<file path="config.mk">
export PLATFORM = ihp-sg13g2
export DESIGN_NAME = hdmi_i2c_arbiter
export DESIGN_NICKNAME = d
export VERILOG_FILES = /design/src/rtl/hdmi_i2c_arbiter.sv
export SDC_FILE = /design/constraint.sdc
export NUM_CORES = 1
export LEC_CHECK = 0
export ABC_AREA = 1
export BUFFER_PORTS_ARGS = -buffer_cell sg13g2_buf_2
export CAP_MARGIN = 20
export CELL_PAD_IN_SITES_DETAIL_PLACEMENT = 1
export CELL_PAD_IN_SITES_GLOBAL_PLACEMENT = 2
export CORE_MARGIN = 17
export CORE_UTILIZATION = 30
export DETAILED_ROUTE_END_ITERATION = 6
export PLACE_DENSITY_LB_ADDON = 0.05
export SLEW_MARGIN = 10
export SYNTH_ARGS = -nofsm -noshare
export SYNTH_HDL_FRONTEND = slang
export SYNTH_SLANG_ARGS = --single-unit
</file>
<file path="constraint.sdc">
create_clock -name clk -period 1.3 [get_ports clk]
set_input_delay 0.13 -clock clk [delete_from_list [all_inputs] [get_ports clk]]
set_output_delay 0.13 -clock clk [all_outputs]
set_load 0.01 [all_outputs]
</file>
<file path="src/rtl/hdmi_i2c_arbiter.sv">
// Round-robin arbiter sharing one I2C register-transaction engine between N_REQ requesters,
// with an optional per-requester lock for atomic read-modify-write and an engine watchdog.
module hdmi_i2c_arbiter #(
    parameter int N_REQ        = 2,
    parameter int TIMEOUT      = 4096,
    parameter int LOCK_TIMEOUT = 64,
    localparam int IW = (N_REQ > 2) ? $clog2(N_REQ) : 1
) (
    input  logic               clk,
    input  logic               resetn,
    input  logic [N_REQ-1:0]   req,
    input  logic [N_REQ-1:0]   req_rw,
    input  logic [8*N_REQ-1:0] req_reg,
    input  logic [8*N_REQ-1:0] req_wdata,
    input  logic [N_REQ-1:0]   req_lock,
    output logic [N_REQ-1:0]   rsp_valid,
    output logic [7:0]         rsp_rdata,
    output logic               rsp_err,
    output logic               eng_start,
    output logic               eng_abort,
    output logic               eng_rw,
    output logic [7:0]         eng_reg,
    output logic [7:0]         eng_wdata,
    input  logic               eng_done,
    input  logic               eng_nack,
    input  logic [7:0]         eng_rdata,
    output logic               busy,
    output logic [IW-1:0]      grant_idx
);
    localparam int TW = (TIMEOUT > 2) ? $clog2(TIMEOUT) : 1;
    localparam int LW = (LOCK_TIMEOUT > 2) ? $clog2(LOCK_TIMEOUT) : 1;

    // Handshake: a requester holds req[i] (and its req_* fields) high until it sees its
    // one-cycle rsp_valid[i]; rsp_rdata/rsp_err are valid in that same cycle.
    typedef enum logic [2:0] {S_IDLE, S_ISSUE, S_WAIT, S_RESP, S_HOLD} state_t;

    state_t         state_q, state_d;
    logic [IW-1:0]  last_grant_q, last_grant_d, lock_owner_q, lock_owner_d, grant_d, pick;
    logic           locked_q, locked_d, lock_req_q, lock_req_d, found;
    logic [TW-1:0]  timer_q, timer_d;
    logic [LW-1:0]  lock_ctr_q, lock_ctr_d;
    logic [N_REQ-1:0] eligible, rsp_valid_d;
    logic           eng_start_d, eng_abort_d, eng_rw_d, rsp_err_d;
    logic [7:0]     eng_reg_d, eng_wdata_d, rsp_rdata_d;

    // Round-robin pick starting one past the last winner; a held lock narrows the field.
    always_comb begin
        eligible = req;
        if (locked_q) begin
            eligible = '0;
            eligible[lock_owner_q] = req[lock_owner_q];
        end
        found = 1'b0;
        pick  = '0;
        for (int k = 1; k <= N_REQ; k++) begin
            if (!found && eligible[(int'(last_grant_q) + k) % N_REQ]) begin
                found = 1'b1;
                pick  = IW'((int'(last_grant_q) + k) % N_REQ);
            end
        end
    end

    always_comb begin
        state_d      = state_q;
        last_grant_d = last_grant_q;
        lock_owner_d = lock_owner_q;
        locked_d     = locked_q;
        lock_req_d   = lock_req_q;
        lock_ctr_d   = lock_ctr_q;
        timer_d      = timer_q;
        grant_d      = grant_idx;
        eng_rw_d     = eng_rw;
        eng_reg_d    = eng_reg;
        eng_wdata_d  = eng_wdata;
        rsp_err_d    = rsp_err;
        rsp_rdata_d  = rsp_rdata;
        eng_start_d  = 1'b0;
        eng_abort_d  = 1'b0;
        rsp_valid_d  = '0;
        case (state_q)
            S_IDLE: begin
                if (locked_q && !req[lock_owner_q]) begin
                    if (lock_ctr_q == LW'(LOCK_TIMEOUT - 1)) begin
                        locked_d   = 1'b0;
                        lock_ctr_d = '0;
                    end else begin
                        lock_ctr_d = lock_ctr_q + 1'b1;
                    end
                end else if (found) begin
                    eng_rw_d    = req_rw[pick];
                    eng_reg_d   = req_reg[8*pick +: 8];
                    eng_wdata_d = req_wdata[8*pick +: 8];
                    lock_req_d  = req_lock[pick];
                    grant_d     = pick;
                    lock_ctr_d  = '0;
                    state_d     = S_ISSUE;
                end
            end
            S_ISSUE: begin
                eng_start_d = 1'b1;
                timer_d     = '0;
                state_d     = S_WAIT;
            end
            S_WAIT: begin
                // A completion in the timeout cycle is still honoured; no abort then.
                if (eng_done) begin
                    rsp_err_d   = eng_nack;
                    rsp_rdata_d = eng_rw ? eng_rdata : 8'h00;
                    state_d     = S_RESP;
                end else if (timer_q == TW'(TIMEOUT - 1)) begin
                    eng_abort_d = 1'b1;
                    rsp_err_d   = 1'b1;
                    rsp_rdata_d = 8'h00;
                    state_d     = S_RESP;
                end else begin
                    timer_d = timer_q + 1'b1;
                end
            end
            S_RESP: begin
                rsp_valid_d[grant_idx] = 1'b1;
                last_grant_d = grant_idx;
                if (lock_req_q && !rsp_err) begin
                    locked_d     = 1'b1;
                    lock_owner_d = grant_idx;
                    lock_ctr_d   = '0;
                end else begin
                    locked_d = 1'b0;
                end
                state_d = S_HOLD;
            end
            S_HOLD:  state_d = S_IDLE;
            default: state_d = S_IDLE;
        endcase
    end

    always_ff @(posedge clk or negedge resetn) begin
        if (!resetn) begin
            state_q      <= S_IDLE;
            last_grant_q <= IW'(N_REQ - 1);
            lock_owner_q <= '0;
            locked_q     <= 1'b0;
            lock_req_q   <= 1'b0;
            lock_ctr_q   <= '0;
            timer_q      <= '0;
            grant_idx    <= '0;
            eng_start    <= 1'b0;
            eng_abort    <= 1'b0;
            eng_rw       <= 1'b0;
            eng_reg      <= 8'h00;
            eng_wdata    <= 8'h00;
            rsp_valid    <= '0;
            rsp_err      <= 1'b0;
            rsp_rdata    <= 8'h00;
            busy         <= 1'b0;
        end else begin
            state_q      <= state_d;
            last_grant_q <= last_grant_d;
            lock_owner_q <= lock_owner_d;
            locked_q     <= locked_d;
            lock_req_q   <= lock_req_d;
            lock_ctr_q   <= lock_ctr_d;
            timer_q      <= timer_d;
            grant_idx    <= grant_d;
            eng_start    <= eng_start_d;
            eng_abort    <= eng_abort_d;
            eng_rw       <= eng_rw_d;
            eng_reg      <= eng_reg_d;
            eng_wdata    <= eng_wdata_d;
            rsp_valid    <= rsp_valid_d;
            rsp_err      <= rsp_err_d;
            rsp_rdata    <= rsp_rdata_d;
            busy         <= (state_d != S_IDLE);
        end
    end
endmodule

</file>
# Word-level counts from Yosys, hierarchy flattened
# Index checks and enable logic that the tools add are counted.
# word_totals
ff_bits,57
wordCells,112
# classes
n_addsub,4
order_cmp,7
eq_ne,11
shift,2
mux,48
bitwise,4
n_reduce_logical,19
# ops
operator,count
indexed part select 16 x 5 -> 8 bit,2
two-way mux 1 bit,27
two-way mux 12 bit,2
two-way mux 6 bit,4
two-way mux 8 bit,3
case mux 12 bit (2 select lines),1
"adder 12 x 1 -> 12 bit, second input constant",1
"equality test 12 bit, second input constant",1
two-way mux 3 bit,4
case mux 3 bit (4 select lines),1
case mux 6 bit (2 select lines),1
AND reduction 3 bit,4
"inequality test 2 bit, second input constant",5
"adder 6 x 1 -> 6 bit, second input constant",1
"equality test 3 x 2 -> 1 bit, second input constant",2
"equality test 6 bit, second input constant",1
"less-than comparator 1 x 2 -> 1 bit, second input constant",3
"less-than comparator 2 x 3 -> 1 bit, second input constant",2
nonzero test 2 bit,3
logical AND 1 bit,5
two-way mux 2 bit,2
AND reduction 2 bit,2
"equality test 3 x 1 -> 1 bit, second input constant",1
zero test 1 bit,3
other kinds (10),14

# Longest topological paths before layout
# Gate-level depths: netlist of the first run.
# logic_depth
ltp_word,17
ltp_mapped,12
mapped_depth_nobuf,10

# Worst setup path after synthesis of the first run
# No wires, ideal clock.
# synth_path
kind,flip-flop to flip-flop
start,register timer_q[1]
end,register timer_q[1]
arrival_time_ps,1243
required_time_ps,1180
setup_slack_ps,-63
path_stages_with_launch,13
path_buffers,2
period_less_slack_ps,1363
path_cell_list,dfrbpq_1 > nand2_2 > nor3_2 > nand4_1 > nor3_2 > nand4_1 > buf_4 > nand2_2 > nand2_2 > nand2_2 > buf_8 > nand2_2 > nand2_1
# synth_between
elab_chain_len,4
word_cells_on_any_way,7
# synth_rtl
item,line,text
from (decl),40,"logic [TW-1:0] timer_q, timer_d;"
from (signal assigned),162,timer_q <= timer_d;
adder 12 x 1 -> 12 bit,116,timer_d = timer_q + 1'b1;
two-way mux 12 bit,110,end else if (timer_q == TW'(TIMEOUT - 1)) begin
two-way mux 12 bit,106,if (eng_done) begin
case mux 12 bit (2 select lines),80,case (state_q)
# Parallel ways exist; a longest one is shown, timed or not. The select of a mux whose other input is x is not followed.
# A chain may end at the register's enable or synchronous reset.

# Final worst setup path of the first run
# layout_path
start,register timer_q[0]
end,register timer_q[3]
# Same word-level chain as after synthesis.

==> results of run 1 <==
## synthesized netlist by cell type
cell / instances / area share, %
a21o_1: 3 / 0.78
a21oi_1: 29 / 5.4
a22oi_1: 20 / 4.4
and2_1: 1 / 0.19
buf_1: 8 / 1.2
buf_4: 3 / 0.89
buf_8: 1 / 0.48
dfrbpq_1: 57 / 57
inv_1: 49 / 5.5
nand2_1: 48 / 7.1
nand2_2: 14 / 3.1
nand2b_1: 1 / 0.19
nand3_1: 15 / 2.8
nand3b_1: 2 / 0.52
nand4_1: 7 / 1.6
nor2_1: 23 / 3.4
nor2b_1: 2 / 0.37
nor3_1: 4 / 0.74
nor3_2: 2 / 0.67
o21ai_1: 16 / 3.0
xnor2_1: 1 / 0.30
xor2_1: 1 / 0.30
## placed cells by master, fill, tap and decap left out, drive strengths merged
master and n:
a21o 3, a21oi 29, a22oi 20, and2 1, buf 148, dfrbpq 57
dlygate4sd3 41, inv 56, nand2 62, nand2b 1, nand3 15, nand3b 2
nand4 7, nor2 23, nor2b 2, nor3 6, o21ai 16, xnor2 1
xor2 1
## report_power, final
| group | internal (W) | switching (W) |
|---|---|---|
| sequential | 0.00314 | 0.000195 |
| combinational | 0.000801 | 0.00100 |
| clock | 0.000941 | 0.000531 |
## tightest hold or removal path, cell delays in order
cell and delay (ps):
buf_2 60, a21oi_1 70, a22oi_1 50
## layout make-up
class | instances | area share (%)
Clock buffer | 17 | 5.54
Inverter | 49 | 3.77
Multi-Input combinational cell | 189 | 24.6
Timing Repair Buffer | 172 | 26.0
Sequential cell | 57 | 39.5
Clock inverter | 7 | 0.539
## worst max-delay path by stage
stage / from / endpoint / slack, ps / cells past startpoint
2_1_floorplan: timer_q[1]$_DFFE_PN0P_ / timer_q[6]$_DFFE_PN0P_ / -50 / 12
3_3_place_gp: timer_q[3]$_DFFE_PN0P_ / timer_q[3]$_DFFE_PN0P_ / 50 / 11
3_5_place_dp: timer_q[2]$_DFFE_PN0P_ / timer_q[3]$_DFFE_PN0P_ / -30 / 11
4_1_cts: timer_q[2]$_DFFE_PN0P_ / rsp_rdata[4]$_DFFE_PN0P_ / -2 / 9
5_1_grt: timer_q[0]$_DFFE_PN0P_ / timer_q[3]$_DFFE_PN0P_ / -120 / 11
6_report: timer_q[0]$_DFFE_PN0P_ / timer_q[3]$_DFFE_PN0P_ / -10 / 11
## metal layers
| layer | vias up | wire, µm |
|---|---|---|
| Metal2 | 1155 | 6340 |
| Metal4 | 0 | 13 |
| Metal1 | 1412 | - |
| Metal3 | 2 | 5280 |
| Metal5 | - | 0 |
## timing repair
action | CTS | global route
hold endpoints to repair | 28 | 6
gates resized for setup | 1 | 13
setup buffers | 3 | 3
pin swaps | 0 | 3
endpoints found under the setup margin | 14 | 38
hold buffers | 35 | 6
## cell families (layout without fill, tap and decap cells)
kind of cell,Yosys count,count (layout)
AND/OR/NAND/NOR,119,119
AO/OA/AOI/OAI,68,68
buffers and inverters,61,245
flip-flops,57,57
XOR/XNOR,2,2
## through the flow
step	cells	setup TNS [ps]
after floorplan	307	-806
after CTS	482	-1.53
after detailed placement	420	-91.6
after global placement	420	0
after global routing	491	-2270
final	491	-96.1
==> flow_metrics.py, run 1 <==
metrics = {
    "critical_path": {
        "worst_path_max_delay_cell": "dfrbpq_2",
        "crit_path_frequent_cell": "nand2_2",
        "r2r_setup_slack_ps": -10,
        "cp_cell_sequence": "nand2_2 > nor3_2 > nand4_1 > nor3_2 > nand4_1 > nand2_2 > nand2_2 > nand2_2 > buf_2 > nand2_2 > nand2_1",
        "startpoint_type": "register",
        "setup.worst_path.end_class": "register",
        "worst-r2r-cell-count": 11,
        "critPathMaxFanout": 5,
        "required_ps": 1510,
        "timing.setup.critical_path_class": "register to register",
        "cp.buffers_inverters": 1,
        "cp_top_family": "simple AND/OR/NAND/NOR gates",
        "regToRegStartpoint": "timer_q[0]$_DFFE_PN0P_",
        "worst_r2r_endpoint": "timer_q[3]$_DFFE_PN0P_",
        "slowest_cell_delay_on_critical_path_ps": 190,
        "arrival_ps": 1520,
    },
    "layout": {
        "final_area_um2": 7070,
        "num-nets-final": 536,
        "syn_to_final_growth_pct": 44.7,
        "multi_input_area_um2": 1740,
        "fill_cells": 1116,
        "antennaDiodeCount": 0,
        "final_core_density_pct": 44.6,
        "flip_flop_count_of_the_largest_register_after_layout": 12,
        "top_register": "timer_q",
        "final-seq-area_um2": 2800,
        "drive_above_1_share_pct": 28.3,
    },
    "yosys": {
        "synth_comb_area_leader": "simple AND/OR/NAND/NOR gates",
        "yosysUniqueCellTypes": 22,
        "postSynthCellCount": 307,
        "synth-seq-area-share_pct": 57.1,
        "ys_ff_latch": 57,
        "yosys.area_share.simple_pct": 20.7,
        "post_synth_instance_area_um2": 4890,
        "avg_cell_area_syn_um2": 15.9,
        "synth.area.mux_share_pct": 0,
        "post_synthesis_xor_xnor_area_fraction_pct": 0.594,
        "synth_warnings": 1,
        "synth_compound_area_share_pct": 13.6,
        "mappedNetlistNets": 357,
    },
    "clock_tree": {
        "numCtsBuffers": 17,
        "worstSkewPairLatency_ps": 330,
        "cts_num_sinks": 57,
        "tritoncts": "built",
        "cts_buffer_depth": 2,
        "clockRootBuffer": "buf_4",
        "cts_max_level": 4,
        "clkSlewWorstSetupHoldPaths_ps": 30,
    },
    "sta": {
        "timing.final.setup_violations": 13,
        "finalHoldViolations": 0,
        "period_minus_ws_final_ps": 1310,
        "timing_max_transition_violations_final": 0,
        "clock-skew-final_ps": 5.65,
        "rsz0062_at_grt": "yes",
        "timing.final.crit_share_pct": 101,
        "max-slew-margin-rel_pct": 90.8,
        "max_clock_freq_mhz": 761,
        "whs_ps": 16.9,
        "worstMarginPinSlew_ps": 232,
        "setup_slack_ps": -14.4,
        "fanout_violations": 1,
    },
    "floorplan": {
        "tapcell.inserted": 0,
        "placeable_core_area_um2": 15900,
        "io-pin-count": 82,
        "die_height_um": 162,
        "die_area_um2": 26100,
        "starting_density_of_the_core_pct": 30.8,
        "fp-row-count": 33,
        "fp.dieW_um": 162,
    },
    "detailed_routing": {
        "drt-total-wl_um": 11600,
        "via_count": 2569,
        "vias_per_cell": 5.23,
        "drt_pass1_iterations": 4,
        "drt_iter0_drc": 77,
        "drtAntennaViolNets": 0,
        "drcViolationCount": 0,
        "detail_route.wl_per_cell_um": 23.7,
    },
    "flow_run": {
        "cap_viol_max_count": 0,
    },
    "status": {
        "run_status": "finished with violations",
        "failed_checks": "fanout limit, setup timing",
    },
    "placement": {
        "dp.final_hpwl_um": 8860,
        "port-buffer-count": 81,
        "dpl-instance-area_um2": 5880,
        "pre_cts_ws_ps": -26.3,
        "routabilityCongestion": 0.545,
    },
    "pwr": {
        "totalPowerFinal_w": 0.00661,
        "cellPowerDensity_nw_per_um2": 935,
        "standby_leakage_power_nw": 554,
        "ir_drop_worst_vdd_uv": 6990,
    },
    "global_routing": {
        "global_route_congestion_overflow_total": 0,
        "grt_busiest_layer": "Metal2",
        "number_of_global_route_vias_before_repair": 2933,
        "first_pass_grt_wire_length_um": 18300,
        "use_metal3_pct": 10.5,
        "grtUsagemetal4_pct": 0,
        "grt_max_degree": 17,
        "use_metal2_pct": 15.0,
        "track_usage_pct": 6.26,
        "grt_antenna_before_repair": 0,
    },
    "hold_path": {
        "hold-path-cell-count": 3,
        "worst_hold_startpoint": "req_wdata[6]",
        "holdPathEnd": "eng_wdata[6]$_DFFE_PN0P_",
        "hp-class": "input pin to register",
    },
}
(Power assumes the default switching activity.)
==> inputs of run 2 (changes only) <==
- CORE_UTILIZATION: 30 -> 33
- clock period: 1.3 -> 1.4 ns (I/O delays scaled with it)
==> run 2 against run 1 <==
  * The flow finishes with violations (fanout limit)
  * Critical path depth unchanged
  * Combinational power down 8%
  * Clock power down 7%
  * Maximum frequency down 5.8%
  * Register-to-register slack better by 20 ps
  * Sequential share of layout area up 1.1 points
  * Total power down 7.8%
  * Flip-flop and latch count unchanged
  * Critical endpoint is now timer_q[7]$_DFFE_PN0P_
  * Largest cell class unchanged
==> flow_metrics.py, run 2 (synthesis gave the netlist of run 1 again) <==
metrics = {
    "critical_path": {
        "worst_path_max_delay_cell": "dfrbpq_2",
        "arrival_ps": 1600,
        "required_ps": 1610,
        "cp_top_family": "simple AND/OR/NAND/NOR gates",
        "slowest_cell_delay_on_critical_path_ps": 200,
        "worst-r2r-cell-count": 11,
        "critPathMaxFanout": 8,
        "startpoint_type": "register",
        "cp_cell_sequence": "nand2_2 > nor3_2 > nand4_1 > nor3_2 > nand4_1 > nand2_2 > nand2_2 > nand2_2 > buf_8 > nand2_2 > nand2_2",
        "timing.setup.critical_path_class": "register to register",
        "crit_path_frequent_cell": "nand2_2",
        "setup.worst_path.end_class": "register",
        "cp.buffers_inverters": 1,
        "critical_path_depth": 11,
    },
    "global_routing": {
        "first_pass_grt_wire_length_um": 17700,
        "grt_antenna_before_repair": 0,
        "track_usage_pct": 6.49,
        "global_route_congestion_overflow_total": 0,
        "number_of_global_route_vias_before_repair": 2924,
        "grt_max_degree": 17,
    },
    "floorplan": {
        "tapcell.inserted": 0,
        "die_height_um": 156,
        "placeable_core_area_um2": 14200,
        "io-pin-count": 82,
        "fp.dieW_um": 156,
        "die_area_um2": 24200,
        "fp-row-count": 31,
        "starting_density_of_the_core_pct": 34.5,
    },
    "placement": {
        "dp.final_hpwl_um": 8590,
        "dpl-instance-area_um2": 5830,
        "placed_cells_incl_taps": 418,
        "pre_cts_ws_ps": -4.74,
        "port-buffer-count": 81,
        "routabilityCongestion": 0.589,
    },
    "clock_tree": {
        "clkSlewWorstSetupHoldPaths_ps": 30,
        "cts_max_level": 4,
        "numCtsBuffers": 17,
        "worstSkewPairLatency_ps": 330,
        "tritoncts": "built",
        "clockRootBuffer": "buf_4",
        "cts_num_sinks": 57,
        "cts_buffer_depth": 2,
    },
    "sta": {
        "timing.final.crit_share_pct": 99.6,
        "setup_slack_ps": 5.42,
        "max-slew-margin-rel_pct": 90.1,
        "finalHoldViolations": 0,
        "fin_tns_setup_ps": 0,
        "period_minus_ws_final_ps": 1390,
        "max_clock_freq_mhz": 717,
        "worstMarginPinSlew_ps": 249,
        "fanout_violations": 1,
        "timing.final.setup_violations": 0,
        "rsz0062_at_grt": "yes",
        "timing_max_transition_violations_final": 0,
        "clock-skew-final_ps": 2.38,
    },
    "layout": {
        "top_register": "timer_q",
        "final_area_um2": 6880,
        "drive_above_1_share_pct": 27.9,
        "mostFrequentLayoutCells": "86 x buf_2, 56 x inv_1, 55 x dfrbpq_1, 42 x nand2_1, 40 x buf_1",
        "mostFrequentLayoutCell": "buf_2",
        "num-nets-final": 525,
        "layoutNonFillerInstCount": 480,
        "fill_cells": 1003,
        "flip_flop_count_of_the_largest_register_after_layout": 12,
        "syn_to_final_growth_pct": 40.7,
        "antennaDiodeCount": 0,
        "final-seq-area_um2": 2800,
        "multi_input_area_um2": 1730,
    },
    "pwr": {
        "power.internal_w": 0.00453,
        "ir_drop_worst_vdd_uv": 11600,
        "power.share.sequential_pct": 50.7,
        "sw_frac_of_total_pct": 25.8,
        "p_comb_share_pct": 27.0,
        "power.net_switching_w": 0.00157,
        "standby_leakage_power_nw": 455,
        "cellPowerDensity_nw_per_um2": 887,
        "power.share.clock_pct": 22.3,
    },
    "flow_run": {
        "cap_viol_max_count": 0,
    },
    "detailed_routing": {
        "drt-total-wl_um": 11200,
        "drt_pass1_iterations": 4,
        "via_count": 2526,
        "drt_iter0_drc": 64,
        "vias_per_cell": 5.26,
        "drtAntennaViolNets": 0,
        "detail_route.wl_per_cell_um": 23.4,
        "drcViolationCount": 0,
    },
    "hold_path": {
        "hp-class": "input pin to register",
        "hold-path-cell-count": 3,
    },
    "status": {
        "run_status": "finished with violations",
        "failed_checks": "fanout limit",
    },
}
run 2: final timing paths:
check                      slack [ps]                    from                  endpoint
min                                20              req_reg[2]    eng_reg[2]$_DFFE_PN0P_
min reg2reg                       290  timer_q[2]$_DFFE_PN0P_    timer_q[2]$_DFFE_PN0P_
max reg2reg                         5  timer_q[1]$_DFFE_PN0P_    timer_q[7]$_DFFE_PN0P_
max                                 5  timer_q[1]$_DFFE_PN0P_    timer_q[7]$_DFFE_PN0P_
min in group asynchronous         360                  resetn  eng_wdata[0]$_DFFE_PN0P_
max in group asynchronous         570                  resetn  rsp_rdata[4]$_DFFE_PN0P_
run 2: final cells by class:
class / instances / area share, %
clock buffer: 17 / 5.70
sequential: 57 / 40.7
timing repair buffer: 161 / 24.0
inverter: 49 / 3.88
clock inverter: 7 / 0.554
multi-input combinational: 189 / 25.2
run 2: metal layers:
metal / vias up / routed length (µm) / track usage, %
Metal1: 1390 / - / -
Metal2: 1124 / 6050 / 15.3
Metal3: 12 / 5080 / 11.0
Metal4: 0 / 76 / 0.132
Metal5: - / 0 / 0
run 2: power by group through the flow:
stage | Clock [W] | Sequential [W] | Combinational [W]
2_1_floorplan | 0 | 0.00314 | 0.000816
3_3_place_gp | 0 | 0.00311 | 0.00151
3_5_place_dp | 0 | 0.00311 | 0.00153
4_1_cts | 0.00139 | 0.00310 | 0.00159
5_1_grt | 0.00147 | 0.00314 | 0.00186
6_report | 0.00136 | 0.00309 | 0.00165
run 2: repair_timing:
action / 4_1_cts / 5_1_grt
setup buffers: 1 / 7
pin swaps: 0 / 3
hold buffers: 27 / 3
endpoints found under the hold margin: 28 / 3
gates resized for setup: 3 / 14
setup endpoints to repair: 11 / 23
run 2: worst min-delay path, stage by stage:
cell and delay (ps):
buf_2 60, a21oi_1 70, a22oi_1 50
run 2: through the flow:
step | hold slack, ps | power (W) | util, %
floorplan | 237 | 0.00396 | -
global placement | 277 | 0.00462 | 41.1
detailed placement | 280 | 0.00464 | 41.1
CTS | 5.28 | 0.00608 | 47.4
global route | 1.49 | 0.00646 | 48.5
finish | 21.0 | 0.00610 | 48.5
==> inputs of run 3 (changes only) <==
- ABC_AREA: 1 -> 0
- CORE_UTILIZATION: 33 -> 35
==> run 3 against run 2 <==
  * Clock power barely moved
  * The run still ends with fanout limit unresolved
  * Count of clock-buffer cells in the layout did not move
  * Routed wire length fell by 6.4%
  * Maximum frequency rose by 16%
  * Setup slack improved by 190 ps
  * Cell area fell by 5.6%
  * Non-clock buffer count fell by 44
  * Highest routed layer unchanged
  * Largest power group unchanged
  * Critical endpoint is now timer_q[0]$_DFFE_PN0P_
  * Flip-flop and latch count did not move
  * Critical path depth fell by 6
==> flow_metrics.py, run 3 <==
metrics = {
    "yosys": {
        "mappedNetlistNets": 313,
        "post_synth_instance_area_um2": 5050,
        "synth_warnings": 1,
        "most_common_cell_in_the_netlist": "dfrbpq_1",
        "post_synth_most_frequent_cells": "57 x dfrbpq_1, 50 x mux2_1, 28 x inv_1, 19 x nand2_1, 16 x o21ai_1",
        "ys_ff_latch": 57,
        "postSynthCellCount": 263,
        "avg_cell_area_syn_um2": 19.2,
        "post-synth-top-area-fraction_pct": 55.3,
        "synth.area.top_cells": "dfrbpq_1 55%, mux2_1 18%, inv_1 3.0%, o21ai_1 2.9%, nand2_1 2.7%",
        "synth-seq-area-share_pct": 55.3,
        "ys_dominant_reg_cell": "dfrbpq_1",
        "cell_type_with_the_highest_aggregate_area_in_the_netlist": "dfrbpq_1",
        "yosysUniqueCellTypes": 30,
    },
    "global_routing": {
        "grt_max_degree": 17,
        "first_pass_grt_wire_length_um": 17000,
        "track_usage_pct": 6.44,
        "number_of_global_route_vias_before_repair": 2601,
        "global_route_congestion_overflow_total": 0,
        "grt_antenna_before_repair": 0,
    },
    "sta": {
        "fin_tns_setup_ps": 0,
        "rsz0062_at_grt": "no",
        "max-slew-margin-rel_pct": 87.6,
        "timing_max_transition_violations_final": 0,
        "timing.final.crit_share_pct": 85.8,
        "period_minus_ws_final_ps": 1200,
        "finalHoldViolations": 0,
        "fanout_violations": 1,
        "timing.final.setup_violations": 0,
        "clock-skew-final_ps": 2.75,
        "worstMarginPinSlew_ps": 312,
        "max_clock_freq_mhz": 833,
    },
    "floorplan": {
        "die_height_um": 154,
        "starting_density_of_the_core_pct": 36.1,
        "io-pin-count": 82,
        "fp.dieW_um": 154,
        "die_area_um2": 23800,
        "placeable_core_area_um2": 14000,
        "tapcell.inserted": 0,
        "fp-row-count": 31,
    },
    "detailed_routing": {
        "drtAntennaViolNets": 0,
        "detail_route.wl_per_cell_um": 26.6,
        "drt_pass1_iterations": 4,
        "vias_per_cell": 5.75,
        "drt_iter0_drc": 99,
        "drcViolationCount": 0,
        "drt-total-wl_um": 10500,
        "via_count": 2266,
    },
    "layout": {
        "drive_above_1_share_pct": 28.9,
        "mostFrequentLayoutCell": "buf_2",
        "final-seq-area_um2": 2790,
        "num-nets-final": 439,
        "multi_input_area_um2": 2020,
        "final_core_density_pct": 46.3,
        "syn_to_final_growth_pct": 28.4,
        "flip_flop_count_of_the_largest_register_after_layout": 12,
        "antennaDiodeCount": 0,
        "fill_cells": 930,
        "top_register": "timer_q",
        "mostFrequentLayoutCells": "88 x buf_2, 57 x dfrbpq_1, 50 x mux2_1, 35 x inv_1",
    },
    "placement": {
        "dp.final_hpwl_um": 8200,
        "routabilityCongestion": 0.540,
        "port-buffer-count": 81,
    },
    "critical_path": {
        "cp_top_family": "simple AND/OR/NAND/NOR gates",
        "required_ps": 1610,
        "slowest_cell_delay_on_critical_path_ps": 270,
        "r2r_setup_slack_ps": 200,
        "worst_r2r_endpoint": "timer_q[0]$_DFFE_PN0P_",
        "cp_cell_sequence": "nand4_1 > nor4_2 > buf_1 > nor2_2 > mux2_1",
        "setup.worst_path.end_class": "register",
        "startpoint_type": "register",
        "cp.buffers_inverters": 1,
        "worst_path_max_delay_cell": "nand4_1",
        "critPathMaxFanout": 7,
        "worst-r2r-cell-count": 5,
        "critPathLaunch": "timer_q[1]$_DFFE_PN0P_",
        "timing.setup.critical_path_class": "register to register",
        "regToRegStartpoint": "timer_q[1]$_DFFE_PN0P_",
        "arrival_ps": 1410,
    },
    "hold_path": {
        "holdPathEnd": "rsp_err$_DFFE_PN0P_",
        "hp-class": "input pin to register",
        "worst_hold_startpoint": "eng_nack",
        "hold-path-cell-count": 3,
    },
    "clock_tree": {
        "cts_buffer_depth": 2,
        "cts_num_sinks": 57,
        "clockRootBuffer": "buf_4",
        "cts_setup_buffers": 0,
        "clkSlewWorstSetupHoldPaths_ps": 30,
        "worstSkewPairLatency_ps": 330,
        "tritoncts": "built",
        "numCtsBuffers": 17,
        "cts_max_level": 4,
        "post_cts.resized_instances": 0,
    },
    "pwr": {
        "ir_drop_worst_vdd_uv": 9420,
        "cellPowerDensity_nw_per_um2": 944,
        "standby_leakage_power_nw": 480,
    },
    "status": {
        "run_status": "finished with violations",
        "failed_checks": "fanout limit",
    },
    "flow_run": {
        "cap_viol_max_count": 0,
    },
}
[run 3: changes by cell type in the layout (fill, tap and decap cells not counted), moves of 4 or more]
cell           change
nand2_1           -23
a22oi_1           -15
nor2_1             -7
nand2b_1           +4
a21oi_1           -23
nor4_1             +6
and4_1             +4
buf_1             -21
and2_1             +4
inv_1             -21
mux2_1            +50
nand2_2           -19
dlygate4sd3_1     -22
[run 3: area by class of cell]
type | instances | share of cell area, %
clock buffers | 17 | 6.04
clock inverters | 7 | 0.587
inverters | 28 | 2.35
multi-input cells | 168 | 31.1
flip-flops and latches | 57 | 43.0
repair buffers | 117 | 16.9
[run 3: metal layers]
metal	routed length, µm	up-vias	global-route usage [%]
Metal2	5680	1044	16.3
Metal5	0	-	0
Metal4	19	0	0
Metal3	4790	8	10.2
Metal1	-	1214	-
[run 3: through the flow]
step           area, µm²  std cells  setup slack, ps  power, W  hold slack, ps
4_1_cts             6490        394              174   0.00621            15.4
5_1_grt             6490        394             55.7   0.00648            2.08
3_3_place_gp        5930        362              218   0.00478             274
3_5_place_dp        5930        362              185   0.00481             283
2_1_floorplan       5050        263              275   0.00412             236
6_report            6490        394              199   0.00612            22.6
[run 3: worst max path at each step]
stage                                  end  slack [ps]  cells after the start
CTS                 timer_q[0]$_DFFE_PN0P_         170                      5
finish              timer_q[0]$_DFFE_PN0P_         200                      5
floorplan           eng_reg[0]$_DFFE_PN0P_         270                      6
global placement    timer_q[0]$_DFFE_PN0P_         220                      5
detailed placement  eng_reg[2]$_DFFE_PN0P_         190                      4
global route        eng_reg[2]$_DFFE_PN0P_          60                      4
[run 3: repair_timing]
| action | in CTS | in global routing |
|---|---|---|
| endpoints found under the hold margin | 8 | 0 |
| hold buffers | 8 | 0 |
| setup endpoints to repair | 0 | 0 |
[run 3: kinds of logic (layout without fill, tap and decap cells)]
kind of cell	after synthesis	in the layout	share of synthesized area (%)
AOI/OAI and AO/OA	29	29	5.60
buffers and inverters	38	169	4.78
DFF	57	57	55.3
muxes	50	50	18.0
and+or+nand+nor	89	89	16.4
[run 3: report_power, final]
| group | switching, W | total (W) | internal, W |
|---|---|---|---|
| Combinational | 0.000726 | 0.00158 | 0.000852 |
| Sequential | 0.000209 | 0.00318 | 0.00297 |
| Clock | 0.000492 | 0.00137 | 0.000874 |
[run 3: tightest hold or removal path: cells and delay by family]
family                 cells  cell delay (ps)
and+or+nand+nor            1               50
AOI/OAI and AO/OA          1               60
buffers and inverters      1               60
